**config.mk**
```make
export PLATFORM = ihp-sg13g2
export DESIGN_NAME = nibble_serial_compare_ctrl
export DESIGN_NICKNAME = d
export VERILOG_FILES = /design/src/rtl/nibble_serial_compare_ctrl.sv
export SDC_FILE = /design/constraint.sdc
export NUM_CORES = 1
export LEC_CHECK = 0
export BUFFER_PORTS_ARGS = -buffer_cell sg13g2_buf_2
export CAP_MARGIN = 15
export CORE_MARGIN = 17
export CORE_UTILIZATION = 39
export CTS_BUF_LIST = sg13g2_buf_8
export DETAILED_ROUTE_END_ITERATION = 8
export HOLD_SLACK_MARGIN = 0.05
export PLACE_DENSITY_LB_ADDON = 0.12
export SYNTH_ARGS = -nofsm -noshare
export SYNTH_HDL_FRONTEND = slang
export SYNTH_SLANG_ARGS = --single-unit
```
**constraint.sdc**
```tcl
create_clock -name clk -period 3.4 [get_ports clk]
set_input_delay 0.68 -clock clk [delete_from_list [all_inputs] [get_ports clk]]
set_output_delay 0.68 -clock clk [all_outputs]
set_load 0.02 [all_outputs]
```
**src/rtl/nibble_serial_compare_ctrl.sv**
```systemverilog
// Serial magnitude comparator: one 4-bit compare stage walked MSB->LSB.
// Optional macro EARLY_EXIT_EN stops on the first differing nibble.
module nibble_serial_compare_ctrl #(
  parameter int WIDTH = 16
) (
  input  logic             clk,
  input  logic             rst_n,
  input  logic             start,
  input  logic [WIDTH-1:0] a,
  input  logic [WIDTH-1:0] b,
  output logic             busy,
  output logic             done,
  output logic             a_equal_b,
  output logic             a_less_b,
  output logic             a_greater_b
);

  localparam int NIB = WIDTH / 4;
  localparam int IW  = (NIB > 1) ? $clog2(NIB) : 1;

  generate
    if (WIDTH < 4 || (WIDTH % 4) != 0) begin : g_bad_width
      $error("WIDTH must be a multiple of 4 and at least 4");
    end
  endgenerate

  typedef enum logic [1:0] {
    IDLE,
    COMPARE,
    DONE
  } state_t;

  state_t state, state_d;

  logic [WIDTH-1:0] a_q, b_q;
  logic [WIDTH-1:0] a_sh, b_sh;
  logic [IW-1:0]    idx;
  logic [3:0]       na, nb;
  logic             decided, dec_lt, dec_gt;
  logic             ne, term, cap, step;
  logic             fin_lt, fin_gt;

  assign a_sh = a_q >> {idx, 2'b00};
  assign b_sh = b_q >> {idx, 2'b00};
  assign na   = a_sh[3:0];
  assign nb   = b_sh[3:0];
  assign ne   = (na != nb);

`ifdef EARLY_EXIT_EN
  assign term = (idx == '0) || ne;
`else
  assign term = (idx == '0);
`endif

  // An earlier decision always wins over the current nibble.
  always_comb begin
    fin_lt = na < nb;
    fin_gt = na > nb;
    if (decided) begin
      fin_lt = dec_lt;
      fin_gt = dec_gt;
    end
  end

  always_comb begin
    state_d = state;
    cap     = 1'b0;
    step    = 1'b0;
    unique case (state)
      IDLE: begin
        if (start) begin
          cap     = 1'b1;
          state_d = COMPARE;
        end
      end
      COMPARE: begin
        step = 1'b1;
        if (term) state_d = DONE;
      end
      DONE:    state_d = IDLE;
      default: state_d = IDLE;
    endcase
  end

  assign busy = (state != IDLE);
  assign done = (state == DONE);

  always_ff @(posedge clk or negedge rst_n) begin
    if (!rst_n) begin
      state       <= IDLE;
      a_q         <= '0;
      b_q         <= '0;
      idx         <= '0;
      decided     <= 1'b0;
      dec_lt      <= 1'b0;
      dec_gt      <= 1'b0;
      a_equal_b   <= 1'b0;
      a_less_b    <= 1'b0;
      a_greater_b <= 1'b0;
    end else begin
      state <= state_d;
      if (cap) begin
        a_q     <= a;
        b_q     <= b;
        idx     <= IW'(NIB - 1);
        decided <= 1'b0;
        dec_lt  <= 1'b0;
        dec_gt  <= 1'b0;
      end
      if (step) begin
        if (ne && !decided) begin
          decided <= 1'b1;
          dec_lt  <= na < nb;
          dec_gt  <= na > nb;
        end
        if (term) begin
          a_less_b    <= fin_lt;
          a_greater_b <= fin_gt;
          a_equal_b   <= !fin_lt && !fin_gt;
        end else begin
          idx <= idx - IW'(1);
        end
      end
    end
  end

endmodule

```
==> out/metrics.csv, run 1 <==
metric,value,unit
metal4_usage,0,%
postRouteAntennaNets,0,
r2r_start,idx[0],
grt_pass1_vias,1406,
leakagePower,304,nW
drv_fanout,0,
drt-vias-per-instance,6.10,
layout-drive-gt1-share,26.0,%
placed_cell_area,0.00390,mm²
ios,40,
status,finished clean,
worst_pin_slew,0.405,ns
via_count,1219,
insertion_delay,0.17,ns
cp-end-kind,flip-flop,
finalHoldViolations,0,
min_to,a_equal_b,
ir_drop,7650,µV
layout_commonest_cell,dfrbpq_1,
drv_slew,0,
antenna_found_initial,0,
synth_mux_area_share,25.9,%
top_usage_layer,Metal2,
whs_path_depth,2,
die_h,130,µm
rsz0062_at_grt,no,
max_stage_delay,0.37,ns
synthXorXnorAreaFrac,1.63,%
cts_setup_buffers,0,
hold_path_class,reg -> reg,
wl_metal4,39,µm
gr-usage-metal3,8.43,%
synthCells,142,
p_total,2.16,mW
metal2_usage,13.6,%
cts_max_path_buffers,2,
hp-start,a_equal_b,
layout.nets,231,
layout_common_cells,"dfrbpq_1 (42), buf_2 (39), mux2_1 (33)",
syn_area,0.00356,mm²
cpMaxStageDelayCell,nor2b_1,
postCtsHoldBufs,0,
fin_area,0.00415,mm²
overflow,0,
p_sw,0.536,mW
taps,0,
htreeDepth,3,
fin_crit_sh,55.7,%
synth_compound_area_share,4.38,%
placedCellCount,185,
timing.slew.headroom,83.9,%
route.layer.metal2.wl,3270,µm
dieArea,0.0168,mm²
synth_area_per_cell,25.1,µm²
startpoint_type,input pin,
synth_nets,177,
cts_tree,done,
synth_seq_cells,42,
grt_pass1_wl,9280,µm
setup_tns,0,ns
instances_no_fill,200,
cts_resized,0,
timing.critical_path.buf_inv,3,
wl_metal3,2550,µm
cts_buffers,9,
finalWeightedCongestion,0.508,
start_util,41.3,%
netlist-cell-type-count,23,
yosys_warnings,1,
diodes,0,
synth_comb_area_leader,multiplexers,
rrSetupSlack,1.57,ns
cts.sinks,42,
critPathTopFamily,buffers and inverters,
crit_cells,6,
fill_cells,504,
grt_max_degree,9,
dr.pass1.iters,4,
power.density,519,mW/mm²
power_frac_seq,51.8,%
path_clk_slew,0.03,ns
fp-row-count,24,
crit_chain,buf_2 > nor2b_1 > nor2b_1 > buf_1 > buf_1 > mux2_1,
dp_hpwl,4520,µm
fmax,0.528,GHz
critPathArrivalTime,1.95,ns
skew,0.00209,ns
synth-simple-area-share,6.67,%
setup_violations,0,
drt-initial-drc-count,77,
worstRegToRegCells,7,
wl,5860,µm
worstPathRequired,3.45,ns
pwr-share-comb,32.9,%
finalCriticalPeriod,1.89,ns
wl_per_cell,29.3,µm
root_buffer,buf_8,
grt.total_usage,5.37,%
core-area,0.00862,mm²
rr_endpoint,dec_gt,
p_int,1.62,mW
cap_violations,0,
critPathMaxFanout,8,
syn_to_final_growth,16.5,%
switching_share,24.9,%
remaining_drc_errors,0,
pwr-share-clk,15.3,%
die_w,130,µm
critPathKind,in -> reg,
ys_seq_area_share,57.8,%
portBuffers,39,
sequential cells by signal, summed over array words and instances (netlist names):
register / flops
decided: 1
a_greater_b: 1
dec_lt: 1
dec_gt: 1
a_equal_b: 1
state: 2
a_q: 16
b_q: 16
a_less_b: 1
idx: 2
worst max path at each step:
stage / startpoint / to
global route: start / b_q[8]
global placement: start / b_q[2]
detailed placement: start / b_q[8]
finish: start / b_q[8]
floorplan: start / a_q[0]
CTS: start / b_q[8]
through the flow:
step / hold WS, ns / util (%) / setup WS [ns]
after floorplan: 0.282 / - / 1.85
after global placement: 0.273 / 45.3 / 1.35
after detailed placement: 0.276 / 45.3 / 1.31
after CTS: 0.284 / 48.1 / 1.48
after global routing: 0.298 / 48.1 / 1.41
final: 0.280 / 48.1 / 1.51
Yosys cell counts:
cell type  count  area [µm²]
buf_16         1        45.4
nor2b_1        4        36.3
dfrbpq_1      42        2060
buf_2          1        9.07
nand2b_1       9        81.6
inv_1          7        38.1
nor2_1         3        21.8
nor2b_2        1        12.7
buf_1          5        36.3
a21oi_1        3        27.2
nor4_2         1        21.8
mux4_1         8         305
or3_2          1        14.5
a221oi_1       3        43.5
o21ai_1        7        63.5
or2_1          1        9.07
xor2_1         4        58.1
nor3_1         1        9.07
nand2_1        3        21.8
a22oi_1        2        21.7
nand3_1        1        9.07
mux2_2         1        20.0
mux2_1        33         599
final cells by class:
cell class              count  area (µm²)  area share [%]
multi-input cells          86        1380            33.1
flip-flops and latches     42        2060            49.6
inverters                   7        38.1           0.918
clock buffers               9         212            5.12
repair buffers             50         434            10.5
clock inverters             6        32.7           0.787
cell families (layout without fill, tap and decap cells):
family / count (synthesis) / in the layout
xor gates and xnor gates: 4 / 4
DFF: 42 / 42
buffers and inverters: 14 / 72
and+or+nand+nor: 25 / 25
muxes: 42 / 42
AOI/OAI and AO/OA: 15 / 15
power groups by stage:
stage	combinational (mW)	clock, mW	sequential (mW)
3_5_place_dp	0.709	0	1.13
2_1_floorplan	0.597	0	1.09
6_report	0.709	0.329	1.12
3_3_place_gp	0.688	0	1.12
4_1_cts	0.714	0.338	1.12
5_1_grt	0.776	0.361	1.14
per-layer routing:
layer | vias up | share of wire, %
Metal3 | 6 | 44
Metal1 | 664 | -
Metal5 | - | 0
Metal2 | 549 | 56
Metal4 | 0 | 0.67
tightest hold or removal path: cells and delay by family, from the launching register on:
family	cells	cell delay, ns
compound gates	1	0.04
flops	1	0.17
simple gates	1	0.03
Note: power is estimated with default switching activity, not from simulation.
==> run 2: changes to the inputs <==
==> constraint.sdc (replaced) <==
create_clock -name clk -period 1.8 [get_ports clk]
set_input_delay 0.36 -clock clk [delete_from_list [all_inputs] [get_ports clk]]
set_output_delay 0.36 -clock clk [all_outputs]
set_load 0.02 [all_outputs]
==> run 2 against run 1 <==
Against the previous run: die area unchanged; setup slack got worse by 1.2 ns; clock power up 88%; hold slack better by 0.00062 ns; sequential power increased by 89%.
==> out/metrics.csv, run 2 (same netlist as run 1, synthesis figures left out) <==
metric,value,unit,change
path_clk_slew,0.03,ns,about the same
grt_max_degree,9,,unchanged
cts_buffers,9,,unchanged
finalCriticalPeriod,1.53,ns,
wl,5940,µm,was 5860 µm
layout_common_cells,"dfrbpq_1 (42), buf_2 (42), mux2_1 (33)",,"was dfrbpq_1 (42), buf_2 (39), mux2_1 (33)"
leakagePower,305,nW,was 304 nW
start_util,41.3,%,unchanged
fmax,0.654,GHz,
utilization,48.6,%,was 48.1%
ir_drop,6920,µV,was 7650 µV
worstPathRequired,1.86,ns,was 3.45 ns
htreeDepth,3,,unchanged
setup_tns,0,ns,unchanged
ios,40,,unchanged
dieArea,0.0168,mm²,unchanged
grt_pass1_wl,9270,µm,was 9280 µm
root_buffer,buf_8,,unchanged
finalHoldViolations,0,,unchanged
wl_per_cell,29.1,µm,was 29.3 µm
status,finished clean,,unchanged
diodes,0,,unchanged
hold_path_class,reg -> reg,,unchanged
rr_endpoint,dec_gt,,unchanged
postCtsHoldBufs,0,,unchanged
portBuffers,39,,unchanged
grt_pass1_vias,1453,,"was 1,406"
grt.total_usage,5.32,%,was 5.37%
rsz0062_at_grt,no,,unchanged
dp_hpwl,4680,µm,was 4520 µm
rrSetupSlack,0.27,ns,was 1.57 ns
insertion_delay,0.17,ns,about the same
drv_fanout,0,,unchanged
remaining_drc_errors,0,,unchanged
power.density,976,mW/mm²,was 519 mW/mm²
drt-initial-drc-count,68,,was 77
fp-row-count,24,,unchanged
drt-vias-per-instance,6.21,,was 6.10
hp-start,a_equal_b,,unchanged
cp-end-kind,flip-flop,,unchanged
via_count,1267,,"was 1,219"
dr.pass1.iters,4,,unchanged
critPathArrivalTime,1.59,ns,was 1.95 ns
fin_crit_sh,84.9,%,
min_to,a_equal_b,,unchanged
cts_max_path_buffers,2,,unchanged
drv_slew,0,,unchanged
cts_tree,done,,unchanged
postRouteAntennaNets,0,,unchanged
cts.sinks,42,,unchanged
finalWeightedCongestion,0.506,,was 0.508
placedCellCount,189,,was 185
die_w,130,µm,unchanged
top_regs,"a_q (16), b_q (16)",,unchanged
skew,0.00306,ns,was 0.00209 ns
die_h,130,µm,unchanged
worst_pin_slew,0.261,ns,was 0.405 ns
hold_slack,0.281,ns,was 0.280 ns
taps,0,,unchanged
antenna_found_initial,0,,unchanged
cap_violations,0,,unchanged
cts_setup_buffers,0,,unchanged
layout-drive-gt1-share,27.5,%,was 26.0%
worstRegToRegCells,7,,unchanged
layout.nets,235,,was 231
instances_no_fill,204,,was 200
critPathMaxFanout,7,,was 8
fin_ws,0.271,ns,was 1.51 ns
syn_to_final_growth,17.7,%,was 16.5%
core-area,0.00862,mm²,unchanged
whs_path_depth,2,,unchanged
startpoint_type,flip-flop,,was input pin
timing.slew.headroom,89.6,%,was 83.9%
pre_cts_slack,0.280,ns,was 1.31 ns
r2r_start,idx[0],,unchanged
critPathKind,reg -> reg,,was in -> reg
overflow,0,,unchanged
setup_violations,0,,unchanged
cts_resized,0,,unchanged
-- run 2: changes by cell type in the layout (fill, tap and decap cells not counted) --
cell   previous run  this run
buf_2            39        42
buf_4             0         1
-- run 2: cell type report --
type	instances	area, µm²
sequential	42	2060
clock inverter	6	32.7
inverter	7	38.1
fill	483	4430
clock buffer	9	212
timing repair buffer	54	475
multi-input combinational	86	1380
-- run 2: routing by layer --
metal	GRT usage, %	part of all wire (%)	up-vias	wire (µm)
Metal1	-	-	672	-
Metal2	13.0	54	584	3230
Metal3	8.78	45	11	2650
Metal4	0	1.0	0	62
Metal5	0	0	-	0
-- run 2: report_power, final --
part	total [mW]	internal, mW	switching (mW)
clock network	0.619	0.377	0.242
logic	1.35	0.791	0.562
registers	2.12	1.91	0.211
total	4.09	3.07	1.02
-- run 2: worst max path at each step --
stage,from,to,cells past startpoint
after floorplan,idx[0],dec_gt,7
after global placement,idx[0],dec_gt,7
after detailed placement,idx[0],dec_gt,7
after CTS,idx[0],dec_gt,7
after global routing,idx[0],dec_gt,7
final,idx[0],dec_gt,7
-- run 2: metrics by stage --
step,cell area [µm²],total power [mW]
2_1_floorplan,3560,3.19
3_3_place_gp,3950,3.44
3_5_place_dp,3950,3.48
4_1_cts,4190,4.11
5_1_grt,4190,4.30
6_report,4190,4.09
-- run 2: critical path: stages (launching register included) --
cell and delay [ns]:
dfrbpq_1 0.26, buf_4 0.19, mux4_1 0.31, xor2_1 0.13, nor4_2 0.07, nor3_1 0.21
mux2_1 0.21, inv_1 0.03
==> run 3: changes to the inputs <==
--- a/config.mk
+++ b/config.mk
@@ -5,6 +5,7 @@
 export SDC_FILE = /design/constraint.sdc
 export NUM_CORES = 1
 export LEC_CHECK = 0
+export ABC_AREA = 1
 export BUFFER_PORTS_ARGS = -buffer_cell sg13g2_buf_2
 export CAP_MARGIN = 15
 export CORE_MARGIN = 17
==> constraint.sdc (replaced) <==
create_clock -name clk -period 1.35 [get_ports clk]
set_input_delay 0.27 -clock clk [delete_from_list [all_inputs] [get_ports clk]]
set_output_delay 0.27 -clock clk [all_outputs]
set_load 0.02 [all_outputs]
==> run 3 against run 2 <==
Against the previous run: clock power up 34%; non-clock buffer count is 8 higher; via count grew 21%; total power up 43%; sequential cell count did not move.
==> out/metrics.csv, run 3 <==
metric,value,unit,change
status,finished clean,,unchanged
grt_pass1_vias,1778,,"was 1,453"
drv_fanout,0,,unchanged
layout.nets,323,,was 235
skew,0.00498,ns,was 0.00306 ns
cts_max_path_buffers,2,,unchanged
critPathArrivalTime,1.26,ns,was 1.59 ns
postCtsHoldBufs,0,,unchanged
taps,0,,unchanged
drv_slew,0,,unchanged
dp_hpwl,5020,µm,was 4680 µm
cts_tree,done,,unchanged
ir_drop,7630,µV,was 6920 µV
finalCriticalPeriod,1.21,ns,was 1.53 ns
finalHoldViolations,0,,unchanged
fmax,0.824,GHz,was 0.654 GHz
dr.max_layer_used,Metal4,,unchanged
cts.sinks,42,,unchanged
portBuffers,39,,unchanged
insertion_delay,0.18,ns,was 0.17 ns
syn_to_final_growth,15.4,%,was 17.7%
dieArea,0.0185,mm²,was 0.0168 mm²
whs_path_depth,2,,unchanged
yosysMostFrequentCell,nand2_1,,was dfrbpq_1
grt_pass1_wl,10100,µm,was 9270 µm
yosysTopAreaCell,dfrbpq_1,,unchanged
layout_commonest_cell,nand2_1,,
wl,6230,µm,was 5940 µm
p_total,5.83,mW,was 4.09 mW
top_regs,"a_q (16), b_q (16)",,unchanged
core-area,0.00995,mm²,was 0.00862 mm²
antenna_found_initial,0,,unchanged
worstRegToRegCells,11,,was 7
hold_path_class,in -> reg,,was reg -> reg
start_util,40.7,%,was 41.3%
syn_area,0.00405,mm²,was 0.00356 mm²
timing.slew.headroom,91.6,%,was 89.6%
layout_common_cells,"nand2_1 (51), buf_2 (46), dfrbpq_1 (41)",,"was dfrbpq_1 (42), buf_2 (42), mux2_1 (33)"
wl_metal4,30,µm,was 62 µm
route.layer.metal2.wl,3240,µm,was 3230 µm
synth_top_area_share,50.8,%,was 57.8%
cts_buffers,9,,unchanged
diodes,0,,unchanged
netlist-cell-type-count,23,,unchanged
drt-initial-drc-count,43,,was 68
postRouteAntennaNets,0,,unchanged
synth_nets,260,,was 177
yosys_warnings,1,,unchanged
synthCells,225,,was 142
synth_seq_cells,42,,unchanged
dr.pass1.iters,4,,unchanged
root_buffer,buf_8,,unchanged
regArea,0.00206,mm²,about the same
worst_pin_slew,0.212,ns,was 0.261 ns
ys_seq_area_share,50.8,%,was 57.8%
die_h,136,µm,was 130 µm
power.density,1250,mW/mm²,was 976 mW/mm²
cp-end-kind,flip-flop,,unchanged
remaining_drc_errors,0,,unchanged
grt_max_degree,9,,unchanged
via_count,1531,,"was 1,267"
fin_crit_sh,89.9,%,was 84.9%
setup_tns,0,ns,unchanged
setup_violations,0,,unchanged
overflow,0,,unchanged
ios,40,,unchanged
synthTopCellsByCount,"nand2_1 (51), dfrbpq_1 (42), mux2_1 (32)",,"was dfrbpq_1 (42), mux2_1 (33), nand2b_1 (9)"
finalWeightedCongestion,0.474,,was 0.506
path_clk_slew,0.03,ns,about the same
wl_metal3,2960,µm,was 2650 µm
die_w,136,µm,was 130 µm
fill_cells,615,,was 483
rsz0062_at_grt,no,,unchanged
leakagePower,354,nW,was 305 nW
worstPathRequired,1.40,ns,was 1.86 ns
synthTopCellsByArea,"dfrbpq_1 (51%), mux2_1 (14%), nand2_1 (9.1%), nand2_2 (6.5%), nand3_1 (2.9%)",,"was dfrbpq_1 (58%), mux2_1 (17%), mux4_1 (8.6%), nand2b_1 (2.3%), o21ai_1 (1.8%)"
synthFlopType,dfrbpq_1,,unchanged
multiInputGateArea,0.00167,mm²,was 0.00138 mm²
critPathMaxFanout,5,,was 7
startpoint_type,flip-flop,,unchanged
fp-row-count,26,,was 24
synth_area_per_cell,18.0,µm²,was 25.1 µm²
wl_per_cell,21.3,µm,was 29.1 µm
drt-vias-per-instance,5.24,,was 6.21
grt.total_usage,5.08,%,was 5.32%
htreeDepth,3,,unchanged
critPathKind,reg -> reg,,unchanged
layout-drive-gt1-share,32.9,%,was 27.5%
cap_violations,0,,unchanged
[run 3: per-layer routing]
layer | up-vias | track usage, %
Metal2 | 640 | 11.6
Metal4 | 0 | 0
Metal1 | 887 | -
Metal5 | - | 0
Metal3 | 4 | 9.02
[run 3: cell families (layout without fill, tap and decap cells)]
kind of cell,after synthesis,after routing,share of synthesized area [%]
and+or+nand+nor,112,112,24.3
AOI/OAI and AO/OA,11,11,2.69
DFF,42,42,50.8
buffers and inverters,28,95,7.84
muxes,32,32,14.3
[run 3: final timing paths]
path | startpoint | endpoint | slack, ns
worst max-delay path | idx[1] | a_equal_b | 0.14
worst min-delay path | a[11] | a_q[11] | 0.29
worst max register to register | idx[1] | a_equal_b | 0.14
worst min register to register | a_less_b | a_less_b | 0.30
max in group asynchronous | rst_n | a_q[14] | 0.67
min in group asynchronous | rst_n | a_equal_b | 0.35
[run 3: per-stage QoR]
step	hold WS [ns]	util (%)	setup slack, ns	instance area [µm²]	std cells
2_1_floorplan	0.279	-	0.265	4050	225
3_3_place_gp	0.295	44.4	0.0578	4420	277
3_5_place_dp	0.291	44.4	0.0178	4420	277
4_1_cts	0.277	46.8	0.00860	4660	292
5_1_grt	0.260	46.9	0.00180	4670	292
6_report	0.286	46.9	0.136	4670	292
[run 3: cell type report]
class	count	area share, %
flip-flops and latches	42	44.1
multi-input cells	155	35.8
repair buffers	62	12.4
clock buffers	9	4.54
inverters	18	2.41
clock inverters	6	0.699
[run 3: where the power goes]
group | total [mW] | switching [mW] | internal [mW]
Clock | 0.828 | 0.325 | 0.502
Combinational | 2.20 | 1.11 | 1.09
Sequential | 2.81 | 0.261 | 2.55
[run 3: timing repair]
item | CTS | global route
resized for setup | 0 | 3
setup buffers | 0 | 0
endpoints found under the hold margin | 0 | 0
setup endpoints to repair | 0 | 6
[run 3: critical path: stages, from the launching register on]
cell and delay, ns:
dfrbpq_1 0.19, inv_1 0.10, buf_1 0.15, nand3_1 0.10
nand2_1 0.07, nand2_1 0.08, nand2_2 0.04, nand2_1 0.06
nand2_2 0.04, nand3_1 0.12, a21oi_1 0.10, a21oi_1 0.04
